===== src/rtl/pipe_hazard_ctrl_pkg.sv =====
// Shared encodings for the 4-stage pipeline hazard controller:
// RV32 opcodes, register names, instruction field helpers and FSM states.
package pipe_hazard_ctrl_pkg;

  localparam logic [6:0] OPC_LOAD   = 7'b0000011;
  localparam logic [6:0] OPC_BRANCH = 7'b1100011;

  localparam logic [4:0] REG_X0 = 5'd0;

  typedef enum logic [1:0] {
    ST_RUN      = 2'd0,
    ST_FLUSH    = 2'd1,
    ST_MEM_WAIT = 2'd2
  } pipe_state_e;

  function automatic logic [6:0] opcode_of(input logic [31:0] inst);
    return inst[6:0];
  endfunction

  function automatic logic [4:0] rd_of(input logic [31:0] inst);
    return inst[11:7];
  endfunction

  function automatic logic [4:0] rs1_of(input logic [31:0] inst);
    return inst[19:15];
  endfunction

  function automatic logic [4:0] rs2_of(input logic [31:0] inst);
    return inst[24:20];
  endfunction

endpackage


===== src/rtl/pipe_hazard_ctrl_load_branch_hazard.sv =====
// Combinational detect of a load in M feeding a branch comparator in X.
// Kept standalone so the forwarding selectors can reuse the same decode.
module load_branch_hazard
  import pipe_hazard_ctrl_pkg::*;
(
  input  logic [31:0] inst_x_i,
  input  logic [31:0] inst_m_i,
  output logic        lb_haz_o
);

  logic       m_is_load;
  logic       x_is_branch;
  logic [4:0] m_rd;
  logic       rd_match;

  assign m_is_load   = (opcode_of(inst_m_i) == OPC_LOAD);
  assign x_is_branch = (opcode_of(inst_x_i) == OPC_BRANCH);
  assign m_rd        = rd_of(inst_m_i);
  assign rd_match    = (m_rd == rs1_of(inst_x_i)) || (m_rd == rs2_of(inst_x_i));

  // Loads to x0 never write anything, so they cannot create a dependency.
  assign lb_haz_o = m_is_load && (m_rd != REG_X0) && x_is_branch && rd_match;

endmodule


===== src/rtl/pipe_hazard_ctrl.sv =====
// Stall/flush sequencer for the IF/X/M/W pipeline: load-to-branch stall,
// two-cycle mispredict flush, data-memory freeze, perf counters, timeout flag.
module pipe_hazard_ctrl
  import pipe_hazard_ctrl_pkg::*;
#(
  parameter int CNT_W       = 32,
  parameter int MEM_TIMEOUT = 255
) (
  input  logic             clk,
  input  logic             rst_n,
  input  logic [31:0]      inst_X,
  input  logic [31:0]      inst_M,
  input  logic             br_mispredict_X,
  input  logic             dmem_req_M,
  input  logic             dmem_ready,
  output logic             stall_F,
  output logic             stall_X,
  output logic             bubble_M,
  output logic             freeze_all,
  output logic             flush_F,
  output logic             redirect,
  output logic [CNT_W-1:0] stall_cnt,
  output logic [CNT_W-1:0] flush_cnt,
  output logic             mem_err
);

  localparam int WAIT_W = $clog2(MEM_TIMEOUT + 1);
  localparam logic [WAIT_W-1:0] WAIT_MAX  = WAIT_W'(MEM_TIMEOUT);
  localparam logic [WAIT_W-1:0] WAIT_LAST = WAIT_W'(MEM_TIMEOUT - 1);

  pipe_state_e       state_q, state_d;
  pipe_state_e       ret_q, ret_d;
  pipe_state_e       eff_state;
  logic [WAIT_W-1:0] wait_cnt_q, wait_cnt_d;
  logic              mem_err_q, mem_err_d;
  logic [CNT_W-1:0]  stall_cnt_q, flush_cnt_q;
  logic              lb_haz;
  logic              frozen;

  load_branch_hazard u_lb_haz (
    .inst_x_i (inst_X),
    .inst_m_i (inst_M),
    .lb_haz_o (lb_haz)
  );

  assign frozen = dmem_req_M & ~dmem_ready;

  // Leaving MEM_WAIT, the release cycle behaves as the state we were frozen in.
  assign eff_state = (state_q == ST_MEM_WAIT) ? ret_q : state_q;

  always_ff @(posedge clk or negedge rst_n) begin
    if (!rst_n) begin
      state_q    <= ST_RUN;
      ret_q      <= ST_RUN;
      wait_cnt_q <= '0;
      mem_err_q  <= 1'b0;
    end else begin
      state_q    <= state_d;
      ret_q      <= ret_d;
      wait_cnt_q <= wait_cnt_d;
      mem_err_q  <= mem_err_d;
    end
  end

  always_comb begin
    state_d    = state_q;
    ret_d      = ret_q;
    wait_cnt_d = '0;
    mem_err_d  = mem_err_q;
    if (frozen) begin
      state_d = ST_MEM_WAIT;
      if (state_q != ST_MEM_WAIT) begin
        ret_d = state_q;
      end
      wait_cnt_d = (wait_cnt_q == WAIT_MAX) ? wait_cnt_q : wait_cnt_q + WAIT_W'(1);
      if (wait_cnt_q >= WAIT_LAST) begin
        mem_err_d = 1'b1;
      end
    end else begin
      unique case (eff_state)
        ST_RUN:   state_d = (!lb_haz && br_mispredict_X) ? ST_FLUSH : ST_RUN;
        ST_FLUSH: state_d = ST_RUN;
        default:  state_d = ST_RUN;
      endcase
    end
  end

  // In FLUSH, X holds a squashed NOP so hazard and mispredict inputs are ignored.
  always_comb begin
    stall_F    = 1'b0;
    stall_X    = 1'b0;
    bubble_M   = 1'b0;
    freeze_all = 1'b0;
    flush_F    = 1'b0;
    redirect   = 1'b0;
    if (rst_n) begin
      if (frozen) begin
        freeze_all = 1'b1;
      end else begin
        unique case (eff_state)
          ST_RUN: begin
            if (lb_haz) begin
              stall_F  = 1'b1;
              stall_X  = 1'b1;
              bubble_M = 1'b1;
            end else if (br_mispredict_X) begin
              redirect = 1'b1;
              flush_F  = 1'b1;
            end
          end
          ST_FLUSH: flush_F = 1'b1;
          default: ;
        endcase
      end
    end
  end

  always_ff @(posedge clk or negedge rst_n) begin
    if (!rst_n) begin
      stall_cnt_q <= '0;
      flush_cnt_q <= '0;
    end else begin
      if ((stall_F || freeze_all) && (stall_cnt_q != '1)) begin
        stall_cnt_q <= stall_cnt_q + CNT_W'(1);
      end
      if (flush_F && (flush_cnt_q != '1)) begin
        flush_cnt_q <= flush_cnt_q + CNT_W'(1);
      end
    end
  end

  assign stall_cnt = stall_cnt_q;
  assign flush_cnt = flush_cnt_q;
  assign mem_err   = mem_err_q;

endmodule


===== config.mk =====
export PLATFORM = asap7
export DESIGN_NAME = pipe_hazard_ctrl
export DESIGN_NICKNAME = d
export VERILOG_FILES = /design/src/rtl/pipe_hazard_ctrl_pkg.sv /design/src/rtl/pipe_hazard_ctrl_load_branch_hazard.sv /design/src/rtl/pipe_hazard_ctrl.sv
export SDC_FILE = /design/constraint.sdc
export NUM_CORES = 1
export LEC_CHECK = 0
export BUFFER_PORTS_ARGS = -buffer_cell BUFx4_ASAP7_75t_R
export CORE_ASPECT_RATIO = 1.2
export CORE_MARGIN = 1
export CORE_UTILIZATION = 57
export CORNER = TC
export CTS_BUF_LIST = BUFx16f_ASAP7_75t_R
export CTS_CLUSTER_SIZE = 40
export DETAILED_ROUTE_END_ITERATION = 12
export PLACE_DENSITY = 0.93
export SLEW_MARGIN = 20
export SYNTH_ARGS = -nofsm -noshare
export SYNTH_HDL_FRONTEND = slang
export SYNTH_HIERARCHICAL = 1
export SYNTH_MINIMUM_KEEP_SIZE = 0
export SYNTH_SLANG_ARGS = --single-unit

===== constraint.sdc =====
# times in ps, capacitances in fF
create_clock -name clk -period 856 [get_ports clk]
set_input_delay 171.2 -clock clk [delete_from_list [all_inputs] [get_ports clk]]
set_output_delay 171.2 -clock clk [all_outputs]
set_load 5 [all_outputs]

* After elaboration in Yosys (flattened, before gate mapping)
Cells that the tools add are included.
** Storage, ports and cells
- Input bits :: 69
- Register bits after elaboration :: 77
- Logic and storage cells :: 56
- Output and inout bits :: 71
** Cells by class
- Add/subtract/negate cells :: 3
- Order comparisons :: 1
- Mux-type cells :: 20
- Reductions and logical operators :: 13
- Bitwise operators :: 2
- Eq/ne operators :: 11
** Operators with widths (count)
- adder 32 x 1 -> 32 bit, second input constant :: 2
- inequality test 32 bit, second input constant :: 2
- 2-to-1 mux 8 bit :: 2
- 2-to-1 mux 1 bit :: 15
- == test 5 bit :: 2
- adder 8 x 1 -> 8 bit, second input constant :: 1
- == test 8 bit, second input constant :: 1
- greater-or-equal comparator 8 bit, second input constant :: 1
- == test 7 x 2 -> 1 bit, second input constant :: 1
- == test 7 bit, second input constant :: 1
- logical AND 1 bit :: 6
- nonzero test 5 bit :: 1
- 2-to-1 mux 2 bit :: 2
- inequality test 2 bit, second input constant :: 2
- AND reduction 2 bit :: 2
- == test 2 x 1 -> 1 bit, second input constant :: 1
- == test 2 bit, second input constant :: 1
- zero test 2 bit :: 1
- logical OR 1 bit :: 2
- one-hot mux 1 bit (2 select lines) :: 1
- AND 1 bit :: 1
- zero test 1 bit :: 1
- inverter 1 bit :: 1

* Logic depth before layout (Yosys ltp)
Gate-level depths: netlist of the first run.
- Word-level depth :: 10
- Mapped depth :: 11

* Modules after synthesis
Netlist of the first run, hierarchy kept.
** By module, submodules not included
- pipe_hazard_ctrl :: cells each 375, area an instance 57.037 sq um, seq. area each 29.189 sq um, times used 1
- load_branch_hazard :: cells each 24, area an instance 3.062 sq um, seq. area each 0.000 sq um, times used 1

* Worst setup path before layout of the first run
No wires, ideal clock.
- Path kind :: input -> output
- From :: input inst_M[1]
- To :: output flush_F
- Cell stages on the path :: 8
- Data arrival time :: 391.3 ps
- Path buffers :: 0
- Path slack :: 293.5 ps
- Path through :: AND2x4 -> AND5x2 -> AND5x1 -> OA21x2 -> INVx1 -> AND2x2 -> OAI21x1 -> INVx1
** Between the ends
- Cells in the longest elaborated chain, start to end :: 8
** Ends and longest elaborated chain
- start: declaration :: line pipe_hazard_ctrl.sv:12 : input logic [31:0] inst_M,
- == test 7 x 2 -> 1 bit :: line pipe_hazard_ctrl_load_branch_hazard.sv:16 : assign m_is_load = (opcode_of(inst_m_i) == OPC_LOAD);
- logical AND 1 bit (3 in a row) :: line pipe_hazard_ctrl_load_branch_hazard.sv:22 : assign lb_haz_o = m_is_load && (m_rd != REG_X0) && x_is_branch && rd_match;
- net lb_haz :: line pipe_hazard_ctrl.sv:37 : logic lb_haz;
- 2-to-1 mux 1 bit :: line pipe_hazard_ctrl.sv:102 : if (lb_haz) begin
- one-hot mux 1 bit (2 select lines) :: line pipe_hazard_ctrl.sv:100 : unique case (eff_state)
- 2-to-1 mux 1 bit :: line pipe_hazard_ctrl.sv:97 : if (frozen) begin
- 2-to-1 mux 1 bit :: line pipe_hazard_ctrl.sv:96 : if (rst_n) begin
- end: declaration :: line pipe_hazard_ctrl.sv:20 : output logic flush_F,
The timed path passes the listed nets, and every way through them passes these cells.

* Final worst setup path of the first run
- From :: input rst_n
- To :: output flush_F
** Between the ends
- Cells in the longest elaborated chain, start to end :: 1
** Ends and longest elaborated chain
- start: declaration :: line pipe_hazard_ctrl.sv:10 : input logic rst_n,
- 2-to-1 mux 1 bit :: line pipe_hazard_ctrl.sv:96
No other way between the ends.

==> results of run 1 <==
[cell type report]
cell class	instances	share of cell area, %
clock buffers	9	3.64
clock inverters	5	0.331
inverters	78	4.31
multi-input cells	238	34.2
flip-flops and latches	77	36.8
well taps	82	3.02
tie cells	77	4.25
repair buffers	104	13.4
[cell usage in the layout, fill, tap and decap left out]
master       instances
AND2x2              12
AND2x4               1
AO21x1               5
XOR2x2               1
OR4x1               19
OAI21x1             12
OA21x2              13
OAI22x1              1
INVx1               80
OR3x1               34
AND5x1               5
AND5x2               1
OA211x2              2
BUFx4              104
AOI22x1              2
BUFx16f              9
AOI21x1              8
XNOR2x2             45
DFFASRHQNx1         77
OR5x1               14
AND3x1               8
NOR3x1               5
OR4x2                6
OR2x2               15
NOR2x1              16
AND4x1               3
INVx2                3
XNOR2x1              2
TIEHIx1             77
OA22x2               1
NAND2x1              7
[routing by layer]
metal	part of all wire [%]	routed length, um	track usage, %	vias up
M2	32	364	19.1	2351
M3	52	594	19.7	289
M5	3.3	38	2.76	2
M7	0	0	0	-
M4	13	145	5.11	56
M6	0	0	0	0
M1	-	-	-	1618
[power groups by stage]
stage               combinational, mW  clock [mW]  sequential (mW)
global route                   0.0704       0.119            0.102
floorplan                      0.0439           0            0.101
CTS                            0.0683       0.115            0.101
finish                         0.0678       0.115            0.101
detailed placement             0.0679           0            0.102
global placement               0.0671           0            0.102
[flip-flops by register name, indices dropped and copies added (netlist names)]
name / count
flush_cnt: 32
mem_err: 1
ret_q: 2
stall_cnt: 32
state_q: 2
wait_cnt_q: 8
[worst max-delay path by stage]
stage | cells past startpoint | to
2_1_floorplan | 8 | flush_F
3_3_place_gp | 10 | flush_F
3_5_place_dp | 10 | flush_F
4_1_cts | 10 | flush_F
5_1_grt | 5 | flush_F
6_report | 5 | flush_F
[worst register-to-register path: stages, from the launching register on]
cell         delay (ps)
DFFASRHQNx1          77
OR4x1                52
OR5x1                62
NOR3x1               44
OR4x1                47
OR5x1                45
OA21x2               26
[logic make-up (layout without fill, tap and decap cells)]
kind of cell	after synthesis	after routing	share of synthesized area, %
AO/OA/AOI/OAI	44	44	8.18
XOR/XNOR	48	48	12.9
buffers and inverters	83	196	6.28
flip-flops	77	77	48.6
other	1	77	0.0728
AND/OR/NAND/NOR	146	146	24.0
==> impl_results.md, run 1 <==
* Sequential-to-total area share from yosys stat at 48.6%
* Net switching fraction of the power at 30.7%
* Reg2Reg Depth at 6
* DRT Pass-1 Iters at 3
* Layout cell share with drive strength beyond 1 at 36.2%
* Clock Path Buffers at 2
* Sequential cell fraction of total power at 35.6%
* Primary FF master, synth: DFFASRHQNx1
* Setup crit start: rst_n
* I/O pin cnt at 140
* Synth Instances at 399
* Clk slew on worst S/H paths at 11 ps
* CP max stage delay at 101 ps
* Status: finished, final reports clean
* Crit path max-delay cell type: OA211x2
* Total CTS buffers at 9
* Hold path cells at 1
* Post-DP HPWL at 914 um
* Worst setup SP type: input port
* Hold crit path type: reg -> reg
* Fin. Hold Viols at 0
* TNS Setup at 0 ps
* Slew HR at 15.7%
* CTS tree: built
* Diode count at 0
* Sw Pwr at 87.2 uW
* Final slew viol count at 0
* CP dominant cell by count: BUFx4
* #FFs+latches synth at 77
* Worst path top cell family by delay: compound AO/OA/AOI/OAI gates
* Post-route DRC violation count at 0
* Clock Power Share at 40.5%
* Setup repair bufs after CTS at 0
* WL per Instance at 1.71 um
* Synth warnings at 33
* Root Buffer: BUFx16f
* Worst reg2reg setup slack at 488 ps
* Post-DRT Antenna Nets at 0
* RSZ-0062 raised after global routing: false
* Mean Syn Cell Area at 0.151 um2
* Inst Count DP at 656
* Setup violators final at 0
* Power per cell area at 3580 mW/mm2
* Core area at 103 um2
* CP endpoint kind: output port
* Final core occ at 76.6%
* Die span in x at 11.4 um
* Die footprint at 151 um2
* Post-synth top cells: INVx1, DFFASRHQNx1, XNOR2x2
* Initial DRC Count at 160
* Static Leak at 67.8 nW
* # fillers at 496
* Top cell type's share of synthesized area at 48.6%
* Vias post-DR at 4316
* Internal Power at 197 uW
* Die span in y at 13.2 um
* Setup ws final at 216 ps
* Overall power at 284 uW
* Aggregate routed wire length at 1140 um
* Synth-to-Final Area Change at 31.8%
* Vias in the first global route at 4161
* Comb power frac at 23.9%
* Required time worst endpoint at 685 ps
* Clk Latency, worst-skew pair at 48 ps
* First-pass GRT wire length at 1870 um
* Storage element area at 29.2 um2
* Final RePlAce weighted congestion at 0.566
* Clock sinks at 77
* Post-route insts no fill at 670
* Final min period at 640 ps
* R2R Path End: stall_cnt[26]
* Fin nets at 654
* Ranking of synthesized cells by area: DFFASRHQNx1, XNOR2x2, INVx1
* Reg-to-reg startpoint: stall_cnt[27]
* Total grt overflow at 0
* WS Path Type: in -> out
* Number of I/O port buffers at 104
* Initial Util at 58.1%
* Critical path arrival at 468 ps
* Worst Hold Path EP: mem_err
* Crit path buffers/inverters at 3
* Async S/R FF share, synth at 100%
* Cell taking the most area after synthesis: DFFASRHQNx1
* Fmax at 1560 MHz
* Worst Hold Launch: mem_err
* Maxcap violations at 0
* Post-CTS sizing at 0
* Worst-margin pin slew at 270 ps
* Mapped cell area at 60.1 um2
* Maximum vdd drop at 1.88 mV
* Count leader, synth: INVx1
* Area of the multi-input gates at 27.1 um2
* All-Layer GR Usage at 9.48%
* Synth cell types at 29
* Row cnt at 41
* Pre-CTS setup slack at 236 ps
* Largest net degree at the start of global routing at 81
* Clk_skew at 4.83 ps
* Critical-path maximum fanout at 80
* Final worst path period share at 74.7%
* Fin Hold WS at 56.8 ps
* Fin area at 79.2 um2
* Via density at 6.44
* Placed cell area at 76.1 um2
* # hold bufs at CTS at 0
* CP Cell Sequence: BUFx4 -> OA211x2 -> OAI21x1 -> INVx1 -> BUFx4
* H-tree levels at 3
No activity file was read; power rests on OpenSTA's default activity.
==> run 2: changes to the inputs <==
--- a/config.mk
+++ b/config.mk
@@ -8,12 +8,12 @@
 export BUFFER_PORTS_ARGS = -buffer_cell BUFx4_ASAP7_75t_R
 export CORE_ASPECT_RATIO = 1.2
 export CORE_MARGIN = 1
-export CORE_UTILIZATION = 57
+export CORE_UTILIZATION = 53
 export CORNER = TC
 export CTS_BUF_LIST = BUFx16f_ASAP7_75t_R
 export CTS_CLUSTER_SIZE = 40
 export DETAILED_ROUTE_END_ITERATION = 12
-export PLACE_DENSITY = 0.93
+export PLACE_DENSITY = 0.88
 export SLEW_MARGIN = 20
 export SYNTH_ARGS = -nofsm -noshare
 export SYNTH_HDL_FRONTEND = slang
==> constraint.sdc (replaced) <==
# times in ps, capacitances in fF
create_clock -name clk -period 620 [get_ports clk]
set_input_delay 124 -clock clk [delete_from_list [all_inputs] [get_ports clk]]
set_output_delay 124 -clock clk [all_outputs]
set_load 5 [all_outputs]
==> run 2 against run 1 <==
Against the previous run: clock power increased by 42%; sequential power increased by 39%; die area increased by 6.3%; critical endpoint unchanged; largest cell class unchanged.
==> impl_results.md, run 2 (same netlist as run 1, synthesis figures left out) <==
* Total CTS buffers at 9 (unchanged)
* Reg-to-reg startpoint: stall_cnt[4]
* Setup repair bufs after CTS at 0 (unchanged)
* Worst path top cell family by delay: simple AND/OR/NAND/NOR gates
* Die footprint at 160 um2 (+6.3%)
* Synth-to-Final Area Change at 32.3%
* Aggregate routed wire length at 1200 um (+5.0%)
* Reg2Reg Depth at 6 (unchanged)
* Final slew viol count at 0 (unchanged)
* Diode count at 0 (unchanged)
* Fin nets at 655 (+0.15%)
* DRT Pass-1 Iters at 4 (+1)
* Final RePlAce weighted congestion at 0.563 (-0.55%)
* Fmax at 1910 MHz
* Initial Util at 54.8% (-3.3 points)
* Required time worst endpoint at 496 ps (-189 ps)
* CTS tree: built
* Die span in x at 11.7 um (+3.1%)
* Post-DRT Antenna Nets at 0 (unchanged)
* Number of I/O port buffers at 104 (unchanged)
* Inst Count DP at 659 (+0.46%)
* # hold bufs at CTS at 0 (unchanged)
* Clk slew on worst S/H paths at 11 ps (about the same)
* Worst reg2reg setup slack at 253 ps (-235 ps)
* Routing usage on M4 at 3.47% (-1.6 points)
* CP max stage delay at 42 ps (-59 ps)
* H-tree levels at 3 (unchanged)
* Pre-CTS setup slack at 98.6 ps (-137 ps)
* Total grt overflow at 0 (unchanged)
* TNS Setup at 0 ps (unchanged)
* Hold path cells at 1 (unchanged)
* Critical-path maximum fanout at 9 (-89%)
* # fillers at 559 (+13%)
* GR Layer Usage M3 at 20.3% (+0.57 points)
* Hold crit path type: reg -> reg
* R2R Path End: stall_cnt[26]
* Root Buffer: BUFx16f
* Worst setup SP type: input port
* Vias in the first global route at 4155 (-0.14%)
* Post-route insts no fill at 674 (+0.60%)
* Worst Hold Launch: mem_err
* Power per cell area at 5000 mW/mm2 (+39%)
* Post-CTS sizing at 0 (unchanged)
* Largest net degree at the start of global routing at 78 (-3.7%)
* Fin. Hold Viols at 0 (unchanged)
* Final min period at 523 ps
* Static Leak at 68.1 nW (+0.41%)
* WL per Instance at 1.78 um (+4.4%)
* Critical path arrival at 399 ps (-69 ps)
* Status: finished, final reports clean
* RSZ-0062 raised after global routing: false
* Core area at 110 um2 (+6.0%)
* CP Cell Sequence: BUFx4 -> NOR2x1 -> AND5x2 -> AND5x1 -> OA21x2 -> INVx1 -> AND2x2 -> OAI21x1 -> INVx1 -> BUFx4
* Post-route DRC violation count at 0 (unchanged)
* Vias post-DR at 4348 (+0.74%)
* Worst-margin pin slew at 243 ps (-26.3 ps)
* Clk_skew at 3.97 ps (-0.858 ps)
* Overall power at 397 uW (+40%)
* Setup ws final at 96.6 ps (-120 ps)
* Clock sinks at 77 (unchanged)
* Clk Latency, worst-skew pair at 47 ps (about the same)
* Fin Hold WS at 56.8 ps (-0.0553 ps)
* Maxcap violations at 0 (unchanged)
* CP endpoint kind: output port
* Initial DRC Count at 108 (-33%)
* Layout cell share with drive strength beyond 1 at 36.8% (+0.56 points)
* Maximum vdd drop at 3.37 mV (+80%)
* Slew HR at 24.0% (+8.2 points)
* GRT M2 Usage at 19.0% (-0.080 points)
* Final worst path period share at 84.4%
* Global routing's busiest layer: M3
* Post-DP HPWL at 951 um (+4.0%)
* First-pass GRT wire length at 1970 um (+5.2%)
* Clock Path Buffers at 2 (unchanged)
* Setup violators final at 0 (unchanged)
* Worst Hold Path EP: mem_err
* Via density at 6.45 (+0.14%)
* Most common cell after layout, fill and taps aside: BUFx4
* I/O pin cnt at 140 (unchanged)
* All-Layer GR Usage at 9.52% (+0.045 points)
* Crit path buffers/inverters at 4 (+1)
* Row cnt at 42 (+2.4%)
* Storage element area at 29.2 um2 (unchanged)
* Area of the multi-input gates at 27.1 um2 (unchanged)
* WS Path Type: in -> out
* Die span in y at 13.7 um (+3.1%)
* Commonest cells after routing, fill and taps aside: BUFx4, INVx1, DFFASRHQNx1, TIEHIx1, XNOR2x2
* Crit path max-delay cell type: AND5x1
[run 2: cell count changes in the layout (fill, tap and decap cells not counted), sizes merged]
| cell | previous run | this run |
|---|---|---|
| INV | 83 | 84 |
| BUF | 113 | 114 |
[run 2: final cells by class]
class | count | area share [%]
inverter | 78 | 4.29
tie | 77 | 4.24
multi-input combinational | 238 | 34.1
clock inverter | 6 | 0.495
timing repair buffer | 105 | 13.5
clock buffer | 9 | 3.63
sequential | 77 | 36.7
tap | 84 | 3.08
[run 2: how the worst max path moves through the flow]
stage / end / slack (ps) / start / cells after the start
finish: flush_F / 97 / inst_X[4] / 10
global route: flush_F / 90 / inst_X[4] / 10
CTS: flush_F / 97 / inst_X[4] / 10
detailed placement: flush_F / 99 / inst_X[4] / 10
global placement: flush_F / 100 / inst_X[4] / 10
floorplan: flush_F / 152 / inst_M[1] / 8
[run 2: stage by stage]
step                instance area, um2  util [%]
floorplan                         63.4         -
global placement                  76.2      69.5
detailed placement                76.2      69.5
CTS                               79.5      72.5
global route                      79.5      72.5
finish                            79.5      72.5
[run 2: power by group]
group          switching [mW]  internal (mW)  leakage (nW)
Combinational          0.0497         0.0444          50.0
Clock                  0.0608          0.102          4.99
Sequential             0.0140          0.126          13.1
Total                   0.125          0.273          68.1
[run 2: worst reg2reg max path: stages, from the launching register on]
cell and delay [ps]:
DFFASRHQNx1 74, OR5x1 62, OR4x1 52, NOR3x1 45
OR4x1 47, OR5x1 42, OA21x2 26
[run 2: routing by layer]
layer	vias up	wire, um	part of all wire [%]
M1	1622	-	-
M2	2357	385	32
M3	308	629	52
M4	61	130	11
M5	0	55	4.6
M6	0	0	0
M7	-	0	0
==> run 3: changes to the inputs <==
==> constraint.sdc (replaced) <==
# times in ps, capacitances in fF
create_clock -name clk -period 520 [get_ports clk]
set_input_delay 104 -clock clk [delete_from_list [all_inputs] [get_ports clk]]
set_output_delay 104 -clock clk [all_outputs]
set_load 5 [all_outputs]
==> run 3 against run 2 <==
Against the previous run: worst hold slack better by 1.1 ps; first-iteration DRC count is 31% lower; total power is 19% higher; non-clock buffer count is 2 higher; wire length is 3.1% lower; cell count is 0.30% higher; largest cell class unchanged; clock-buffer cell count stayed put; design area is 0.22% higher; clock power is 20% higher; global-route usage is 0.15 points lower; largest power group unchanged.
==> impl_results.md, run 3 (same netlist as run 1, synthesis figures left out) <==
* First-pass GRT wire length at 1970 um (-0.20%)
* Crit path max-delay cell type: AND5x1
* Via density at 6.39 (-0.91%)
* Synth-to-Final Area Change at 32.6%
* Aggregate routed wire length at 1160 um (-3.1%)
* Die span in x at 11.7 um (unchanged)
* Slew HR at 52.3% (+28 points)
* # fillers at 533 (-4.7%)
* Setup violators final at 0 (unchanged)
* Vias in the first global route at 4347 (+4.6%)
* CP max stage delay at 42 ps (about the same)
* H-tree levels at 3 (unchanged)
* Fin nets at 657 (+0.31%)
* Clock sinks at 77 (unchanged)
* Post-route insts no fill at 676 (+0.30%)
* Maximum vdd drop at 3.40 mV (+0.76%)
* Setup repair bufs after CTS at 0 (unchanged)
* Inst Count DP at 661 (+0.30%)
* Power per cell area at 5940 mW/mm2 (+19%)
* CP Cell Sequence: BUFx4 -> NOR2x1 -> AND5x2 -> AND5x1 -> OA21x2 -> INVx1 -> AND2x2 -> OAI21x1 -> INVx1 -> BUFx4
* Hold crit path type: reg -> reg
* Clk_skew at 4.02 ps (+0.0418 ps)
* Total grt overflow at 0 (unchanged)
* Critical-path maximum fanout at 3 (-6)
* Static Leak at 68.4 nW (+0.44%)
* Initial DRC Count at 74 (-31%)
* Commonest cells after routing, fill and taps aside: BUFx4, INVx1, DFFASRHQNx1, TIEHIx1, XNOR2x2
* Vias post-DR at 4321 (-0.62%)
* Reg-to-reg startpoint: stall_cnt[4]
* Post-CTS sizing at 0 (unchanged)
* WL per Instance at 1.72 um (-3.4%)
* RSZ-0062 raised after global routing: false
* Setup crit start: inst_M[4]
* Number of I/O port buffers at 104 (unchanged)
* Final core occ at 72.7% (+0.16 points)
* Crit path buffers/inverters at 4 (unchanged)
* Maxcap violations at 0 (unchanged)
* I/O pin cnt at 140 (unchanged)
* All-Layer GR Usage at 9.38% (-0.15 points)
* Area of the multi-input gates at 27.1 um2 (unchanged)
* CTS tree: built
* Worst path top cell family by delay: simple AND/OR/NAND/NOR gates
* Clk slew on worst S/H paths at 11 ps (about the same)
* Row cnt at 42 (unchanged)
* Final RePlAce weighted congestion at 0.569 (+1.1%)
* Worst Hold Launch: mem_err
* Worst reg2reg setup slack at 152 ps (-101 ps)
* Core area at 110 um2 (unchanged)
* Post-route DRC violation count at 0 (unchanged)
* # hold bufs at CTS at 0 (unchanged)
* WS Path Type: in -> out
* CP endpoint kind: output port
* Required time worst endpoint at 416 ps (-80 ps)
* Most common cell after layout, fill and taps aside: BUFx4
* Fmax at 2220 MHz
* Status: finished, final reports clean
* Initial Util at 54.8% (unchanged)
* Layout cell share with drive strength beyond 1 at 37.0% (+0.21 points)
* Worst setup SP type: input port
* Post-DRT Antenna Nets at 0 (unchanged)
* Final slew viol count at 0 (unchanged)
* Fin Hold WS at 57.9 ps (+1.09 ps)
* Root Buffer: BUFx16f
* Worst-margin pin slew at 153 ps (-90.6 ps)
* TNS Setup at 0 ps (unchanged)
* DRT Pass-1 Iters at 4 (unchanged)
* Largest net degree at the start of global routing at 54 (-31%)
* Die span in y at 13.7 um (unchanged)
* Final worst path period share at 86.6%
* Clock Path Buffers at 2 (unchanged)
* Storage element area at 29.2 um2 (unchanged)
* Post-DP HPWL at 939 um (-1.3%)
* Total CTS buffers at 9 (unchanged)
* Critical path arrival at 346 ps (-53 ps)
* Fin. Hold Viols at 0 (unchanged)
* Final min period at 450 ps
* Diode count at 0 (unchanged)
* Die footprint at 160 um2 (unchanged)
* Clk Latency, worst-skew pair at 47 ps (about the same)
==> run 3: metal layers <==
layer,GRT usage (%),wire (um)
M6,0,0
M2,17.9,359
M4,4.09,139
M3,20.0,607
M7,0,0
M5,3.87,56
==> run 3: through the flow <==
stage | worst slack [ps] | area (um2) | total power, mW
global placement | 64.7 | 76.4 | 0.279
floorplan | 83.0 | 63.4 | 0.238
global route | 64.2 | 79.7 | 0.486
detailed placement | 62.1 | 76.4 | 0.281
finish | 69.7 | 79.7 | 0.474
CTS | 71.3 | 79.7 | 0.475
==> run 3: final timing paths <==
kind / to / cells past startpoint
worst max-delay path: flush_F / 10
worst min-delay path: mem_err / 1
worst max register to register: stall_cnt[26] / 6
worst min register to register: mem_err / 1
max in group asynchronous: flush_cnt[11] / 2
min in group asynchronous: stall_cnt[4] / 1
==> run 3: power breakdown <==
| group | switching, mW | internal (mW) |
|---|---|---|
| Clock | 0.0727 | 0.122 |
| Combinational | 0.0590 | 0.0533 |
| Sequential | 0.0163 | 0.150 |
==> run 3: cell type report <==
type                            instances  share of cell area, %
Clock buffer                            9                   3.62
Multi-Input combinational cell        238                   34.0
Inverter                               78                   4.28
Timing Repair Buffer                  107                   13.7
Tap cell                               84                   3.07
Sequential cell                        77                   36.6
Clock inverter                          6                  0.494
Tie cell                               77                   4.23
